[src/rtl/huffman_merge_writer.sv]
// Write-back end of the Huffman two-minimum path: merges a selected pair into the min1 slot and clears min2.
// Sum write lands 1 cycle after transfer, the clear 2 cycles after; in_ready is low for the 2 write cycles.
module huffman_merge_writer #(
   parameter int W  = 11,
   parameter int AW = 8,
   parameter int CW = 9
) (
   input  logic          clk,
   input  logic          rst_n,
   input  logic          start,
   input  logic [CW-1:0] num_active,
   input  logic          in_valid,
   output logic          in_ready,
   input  logic [W-1:0]  min1,
   input  logic [W-1:0]  min2,
   input  logic [AW-1:0] min1_addr,
   input  logic [AW-1:0] min2_addr,
   output logic          wmem_en,
   output logic [AW-1:0] wmem_addr,
   output logic [W-1:0]  wmem_data,
   output logic          link_valid,
   output logic [AW-1:0] link_left,
   output logic [AW-1:0] link_right,
   output logic [W-1:0]  link_sum,
   output logic          busy,
   output logic          done,
   output logic          ovf,
   output logic          err
);

   typedef enum logic [2:0] {IDLE, WAIT, WR_SUM, WR_CLR, DONE} state_t;

   state_t        state, state_nx;
   logic [CW-1:0] remaining;
   logic [CW-1:0] rem_dec;
   logic [AW-1:0] left_q, right_q;
   logic [W-1:0]  sum_q;
   logic          ovf_q, err_q;

   logic          xfer;
   logic          illegal;
   logic          build_ok;
   logic [W:0]    sum_full;

   assign xfer     = in_valid && (state == WAIT);
   assign illegal  = (min1 == '0) || (min2 == '0) || (min1_addr == min2_addr);
   assign build_ok = (num_active >= CW'(2));
   assign sum_full = {1'b0, min1} + {1'b0, min2};
   assign rem_dec  = remaining - CW'(1);

   always_ff @(posedge clk or negedge rst_n) begin
      if (!rst_n) state <= IDLE;
      else        state <= state_nx;
   end

   always_comb begin
      state_nx = state;
      case (state)
         IDLE:    if (start) state_nx = build_ok ? WAIT : DONE;
         WAIT:    if (xfer && !illegal) state_nx = WR_SUM;
         WR_SUM:  state_nx = WR_CLR;
         WR_CLR:  state_nx = (rem_dec == CW'(1)) ? DONE : WAIT;
         DONE:    state_nx = IDLE;
         default: state_nx = IDLE;
      endcase
   end

   // Dropped pairs only flag err; nothing is latched so a pending merge is never disturbed.
   always_ff @(posedge clk or negedge rst_n) begin
      if (!rst_n) begin
         remaining <= '0;
         left_q    <= '0;
         right_q   <= '0;
         sum_q     <= '0;
         ovf_q     <= 1'b0;
         err_q     <= 1'b0;
      end else begin
         if (state == IDLE && start && build_ok) begin
            remaining <= num_active;
            ovf_q     <= 1'b0;
            err_q     <= 1'b0;
         end
         if (xfer) begin
            if (illegal) begin
               err_q <= 1'b1;
            end else begin
               left_q  <= min1_addr;
               right_q <= min2_addr;
               sum_q   <= sum_full[W] ? {W{1'b1}} : sum_full[W-1:0];
               if (sum_full[W]) ovf_q <= 1'b1;
            end
         end
         if (state == WR_CLR) remaining <= rem_dec;
      end
   end

   assign in_ready   = (state == WAIT);
   assign busy       = (state != IDLE);
   assign done       = (state == DONE);
   assign wmem_en    = (state == WR_SUM) || (state == WR_CLR);
   assign wmem_addr  = (state == WR_SUM) ? left_q : (state == WR_CLR) ? right_q : '0;
   assign wmem_data  = (state == WR_SUM) ? sum_q : '0;
   assign link_valid = (state == WR_SUM);
   assign link_left  = (state == WR_SUM) ? left_q : '0;
   assign link_right = (state == WR_SUM) ? right_q : '0;
   assign link_sum   = (state == WR_SUM) ? sum_q : '0;
   assign ovf        = ovf_q;
   assign err        = err_q;

endmodule

[config.mk]
export PLATFORM = ihp-sg13g2
export DESIGN_NAME = huffman_merge_writer
export DESIGN_NICKNAME = d
export VERILOG_FILES = /design/src/rtl/huffman_merge_writer.sv
export SDC_FILE = /design/constraint.sdc
export NUM_CORES = 1
export LEC_CHECK = 0
export ABC_AREA = 1
export BUFFER_PORTS_ARGS = -buffer_cell sg13g2_buf_2
export CORE_MARGIN = 25
export CORE_UTILIZATION = 53
export CTS_BUF_LIST = sg13g2_buf_8
export CTS_CLUSTER_DIAMETER = 80
export DETAILED_ROUTE_END_ITERATION = 10
export PLACE_DENSITY = 0.84
export SYNTH_ARGS = -nofsm -noshare
export SYNTH_HDL_FRONTEND = slang
export SYNTH_SLANG_ARGS = --single-unit
[constraint.sdc]
create_clock -name clk -period 1.7 [get_ports clk]
set_input_delay 0.17 -clock clk [delete_from_list [all_inputs] [get_ports clk]]
set_output_delay 0.17 -clock clk [all_outputs]
set_load 0.05 [all_outputs]
* After elaboration in Yosys (flattened, before gate mapping) *
Cells that the tools add are included.

word-level totals
  register bits after elaboration = 41
  bits of input ports = 51
  output and inout bits = 53
  logic and storage cells = 54

operators by class
  add/subtract/negate cells = 2
  magnitude comparators = 1
  eq/ne operators = 8
  mux-type cells = 20
  bitwise gates (word level) = 1
  reduce and logical (&&, ||, !) cells = 15

operators with widths
  kind                                                  number
  2-to-1 mux 8 bit                                      4
  zero test 11 bit                                      2
  2-to-1 mux 11 bit                                     2
  2-to-1 mux 9 bit                                      2
  adder 11 x 11 -> 12 bit                               1
  2-to-1 mux 3 bit                                      4
  one-hot mux 3 bit (4 select lines)                    1
  == test 9 x 1 -> 1 bit (second input constant)        1
  >= comparator 9 x 2 -> 1 bit (second input constant)  1
  subtractor 9 x 1 -> 9 bit (second input constant)     1
  == test 8 bit                                         1
  2-to-1 mux 1 bit                                      7
  == test 3 x 2 -> 1 bit (second input constant)        2
  logical AND 1 bit                                     4
  AND reduction 2 bit                                   2
  == test 3 x 1 -> 1 bit (second input constant)        1
  == test 3 bit (second input constant)                 1
  zero test 3 bit                                       1
  logical OR 1 bit                                      3
  nonzero test 3 bit                                    1
  != test 2 x 1 -> 1 bit (second input constant)        1
  != test 2 bit (second input constant)                 1
  nonzero test 2 bit                                    1
  zero test 1 bit                                       1
  inverter 1 bit                                        1

* Depth between registers and ports, before layout *
  depth after elaboration = 7
  gate-level depth with buffers = 15
  gate-level depth less buffers = 14

* Worst setup path before layout *
Ideal clock, no wire load.

  path type = reg2out
  start point = register state[1]
  end point = output wmem_data[0]
  arrival = 1.668 ns
  required time = 1.530 ns
  slack = -0.138 ns
  stages on the path, launching flop included = 8
  path buffers = 3
  cells stage by stage = dfrbpq_1 -> inv_1 -> nor2_1 -> nand2_1 -> buf_1 -> buf_1 -> nor2b_1 -> buf_1

on the way
  word-level cells in the longest chain between the ends = 2

ends and longest elaborated chain
  element                   RTL line  text
  start: declaration        33        state_t state, state_nx;
  start signal: assignment  53        else state <= state_nx;
  == test 3 x 2 -> 1 bit    --
  2-to-1 mux 11 bit         --
  end: declaration          20        output logic [W-1:0] wmem_data,

Every way passes these cells.

* Worst setup path in the final report *
  start point = register state[1]
  end point = output wmem_addr[6]

on the way
  word-level cells in the longest chain between the ends = 3
  elaborated cells on any way between the ends = 4
  classes of those cells = eq/ne: 2; mux: 2

ends and longest elaborated chain
  element                 RTL line  text
  == test 3 x 2 -> 1 bit  101       assign wmem_addr = (state == WR_SUM) ? left_q : (state == WR_CLR) ? right_q : '0;
  2-to-1 mux 8 bit        101
  2-to-1 mux 8 bit *      101
  end: declaration        19        output logic [AW-1:0] wmem_addr,

Every way passes the cells marked *; elsewhere a longest branch is shown, timed or not.

==> out/qor.log <==
INFO  routing        drt-initial-drc-count=170
INFO  sta            whs=177ps
INFO  floorplanning  placeableCoreArea=8580um2
INFO  power          p_leak=197nW
INFO  layout         finish.utilization=0.701
INFO  power          max-vdd-ir-drop=7070uV
INFO  place          dpl.hpwl=9760um
INFO  floorplanning  ios=104
INFO  sta            worst-slew-pin-transition=286ps
INFO  sta            final_max_slew_viol_count=0
INFO  critical_path  critPathMaxStageDelay=260ps
INFO  floorplanning  die_outline_area=21,100um2
INFO  layout         area_growth_syn_to_layout=24.7%
INFO  floorplanning  placementRows=24
INFO  place          post-place-cells=463
INFO  synthesis      count_of_state_elements_after_synthesis=41
INFO  synthesis      synth_fp_nets=409
INFO  place          globalplace.congestion=0.577
INFO  sta            pins_over_their_fanout_limit=0
INFO  sta            setup-tns-final=0ps
INFO  layout         number_of_cells_in_the_finished_layout_apart_from_fillers=479
INFO  global_route   grt_antenna_before_repair=0
INFO  clock_network  htree_levels=3
INFO  sta            timing.final.setup_violations=0
INFO  sta            final_period_minus_worst_setup_slack=1510ps
INFO  synthesis      post-synth-top-count-cell=nand2_1
INFO  clock_network  clk_pin_slew_worst_paths=30ps
INFO  floorplanning  floorplan.die.width=145um
INFO  global_route   vias_in_the_first_global_route=2,649
INFO  global_route   globalRouteOverflowTotal=0
INFO  synthesis      ys_types=27
INFO  sta            max_clock_freq=662MHz
INFO  sta            worst_slew_margin_rel=0.886
INFO  clock_network  clock_sinks=41
INFO  critical_path  critical-path-slowest-cell=nand2_1
INFO  critical_path  crit_arrival=1340ps
INFO  layout         antenna_cells=0
INFO  synthesis      post-synth-top-area-fraction=0.416
INFO  power          powerDensity=773nW/um2
INFO  critical_path  critPathMostFrequentCell=nor2_1
INFO  critical_path  worst-setup-path-type=reg2out
INFO  sta            setup_repair_after_global_routing_missed_its_margin=false
INFO  flow_run       cap_violations=0
INFO  routing        drcViolationCount=0
INFO  global_route   wire_length_of_the_first_global_routing_pass=17,400um
INFO  critical_path  crit_chain=inv_1 > nor2_1 > nand2_1 > buf_1 > nor2_1 > a21o_1 > buf_2
INFO  clock_network  cts.hold.buffers_added=0
INFO  sta            layout_worst_path_cycle_share=0.889
INFO  hold_path      timing.hold.worst.class=in2reg
INFO  global_route   grtUsageTotal=0.0734
INFO  routing        detailroute.via_count=2,646
INFO  floorplanning  well_tap_count=0
INFO  clock_network  ctsRootBufferMaster=buf_8
INFO  clock_network  cts-root-to-sink-buffers=2
INFO  routing        wl_per_cell=24.1um
INFO  synthesis      netlist_area=4820um2
INFO  synthesis      post_synth_inst_count=358
INFO  routing        vias_per_cell=5.52
INFO  synthesis      ys_dominant_reg_cell=dfrbpq_1
INFO  status         outcome=completed
INFO  routing        route.final.wire_length=11,600um
INFO  clock_network  clock_tree_from_tritoncts=done
INFO  place          io_buffer_count=103
INFO  routing        first_pass_iters=4
INFO  global_route   maximum_number_of_pins_on_one_net_before_global_route_repair=9
INFO  sta            timing_hold_violations_final=0
INFO  synthesis      synth.largest_area_cell=dfrbpq_1
INFO  routing        postRouteAntennaNets=0
INFO  synthesis      synth-warning-count=1
INFO  sta            worst_clock_skew=1.84ps
INFO  critical_path  worst-endpoint-required=1530ps
INFO  synthesis      synth_area_per_cell=13.5um2
INFO  clock_network  cts_buffers=9
INFO  synthesis      synth_seq_area_share=0.416
INFO  clock_network  worst_skew_pair.late_latency=170ps
INFO  synthesis      post_synth_most_frequent_cells=nand2_1, inv_1, dfrbpq_1
INFO  floorplanning  initial_core_util=0.562
INFO  layout         drive_above_1_share=0.276
INFO  floorplanning  die_y=145um
INFO  layout         net_count_of_the_finished_layout=525
INFO  critical_path  setup.worst_path.end_class=output pin
INFO  critical_path  setup.worst_path.start_class=register
INFO  synthesis      ys_top_cells_by_area=dfrbpq_1, nand2_1, nor2_1
INFO  critical_path  worstPathMaxFanout=8
critical path, delay by kind of cell, from the launching register on:
kind | cells | cell delay (ps)
buf+inv | 3 | 380
simple gates | 3 | 490
flops | 1 | 190
compound gates | 1 | 100
metal layers:
| layer | wire length [um] | track usage |
|---|---|---|
| Metal2 | 6280 | 0.188 |
| Metal3 | 4910 | 0.113 |
| Metal4 | 376 | 0.00128 |
| Metal5 | 0 | 0 |
timing repair:
action                                  CTS  global route
resized for setup                         0             1
setup buffers                             0             0
endpoints found under the setup margin    0             8
flip-flops by register name (all words and copies together) (netlist names):
name,cells
sum_q,11
remaining,9
left_q,8
right_q,8
state,3
err,1
ovf,1
through the flow:
stage          instance area (um2)  total power [W]  worst slack (ps)
6_report                      6010          0.00465               188
3_5_place_dp                  5760          0.00399              41.1
2_1_floorplan                 4820          0.00343              -138
5_1_grt                       6010          0.00489              23.8
4_1_cts                       6010          0.00467               149
3_3_place_gp                  5760          0.00393               110
logic make-up after synthesis:
family,after synthesis,share of synthesized area
XOR/XNOR,15,0.0451
AND/OR/NAND/NOR,169,0.289
flip-flops,41,0.416
multiplexers,8,0.0301
buffers and inverters,67,0.0873
AO/OA/AOI/OAI,58,0.132
layout by cell type, fill, tap and decap left out, drive strengths merged:
master | Yosys | routed
buf | 21 | 135
nand2 | 68 | 68
inv | 46 | 53
dfrbpq | 41 | 41
nor2 | 37 | 37
nor2b | 24 | 24
a21oi | 24 | 24
o21ai | 18 | 18
nor3 | 11 | 11
a21o | 10 | 10
nand3 | 9 | 9
xor2 | 8 | 8
mux2 | 8 | 8
xnor2 | 7 | 7
nor4 | 6 | 6
nand2b | 6 | 6
nand4 | 3 | 3
a22oi | 3 | 3
or2 | 3 | 3
a221oi | 3 | 3
and3 | 1 | 1
and2 | 1 | 1
path summary, 6_finish.rpt:
check                           slack [ps]          from           end  depth (start not counted)
worst max-delay path                   190      state[1]  wmem_addr[6]                          7
worst min-delay path                   180  min1_addr[0]     left_q[0]                          3
worst max register to register         230  remaining[0]      state[0]                          9
worst min register to register         290           ovf           ovf                          2
max in group asynchronous             1020         rst_n      sum_q[9]                          3
min in group asynchronous              230         rst_n  remaining[1]                          1
where the power goes:
| group | internal (W) | switching (W) |
|---|---|---|
| combinational | 0.000669 | 0.00126 |
| clock | 0.000401 | 0.000263 |
| sequential | 0.00189 | 0.000159 |
| total | 0.00296 | 0.00169 |
layout make-up:
| class | instances | area, um2 |
|---|---|---|
| multi-input cells | 250 | 2390 |
| flip-flops and latches | 41 | 2010 |
| clock inverters | 7 | 38.1 |
| repair buffers | 126 | 1110 |
| fillers | 440 | 2560 |
| clock buffers | 9 | 212 |
| inverters | 46 | 250 |
No activity file was read; power rests on OpenSTA's default activity.
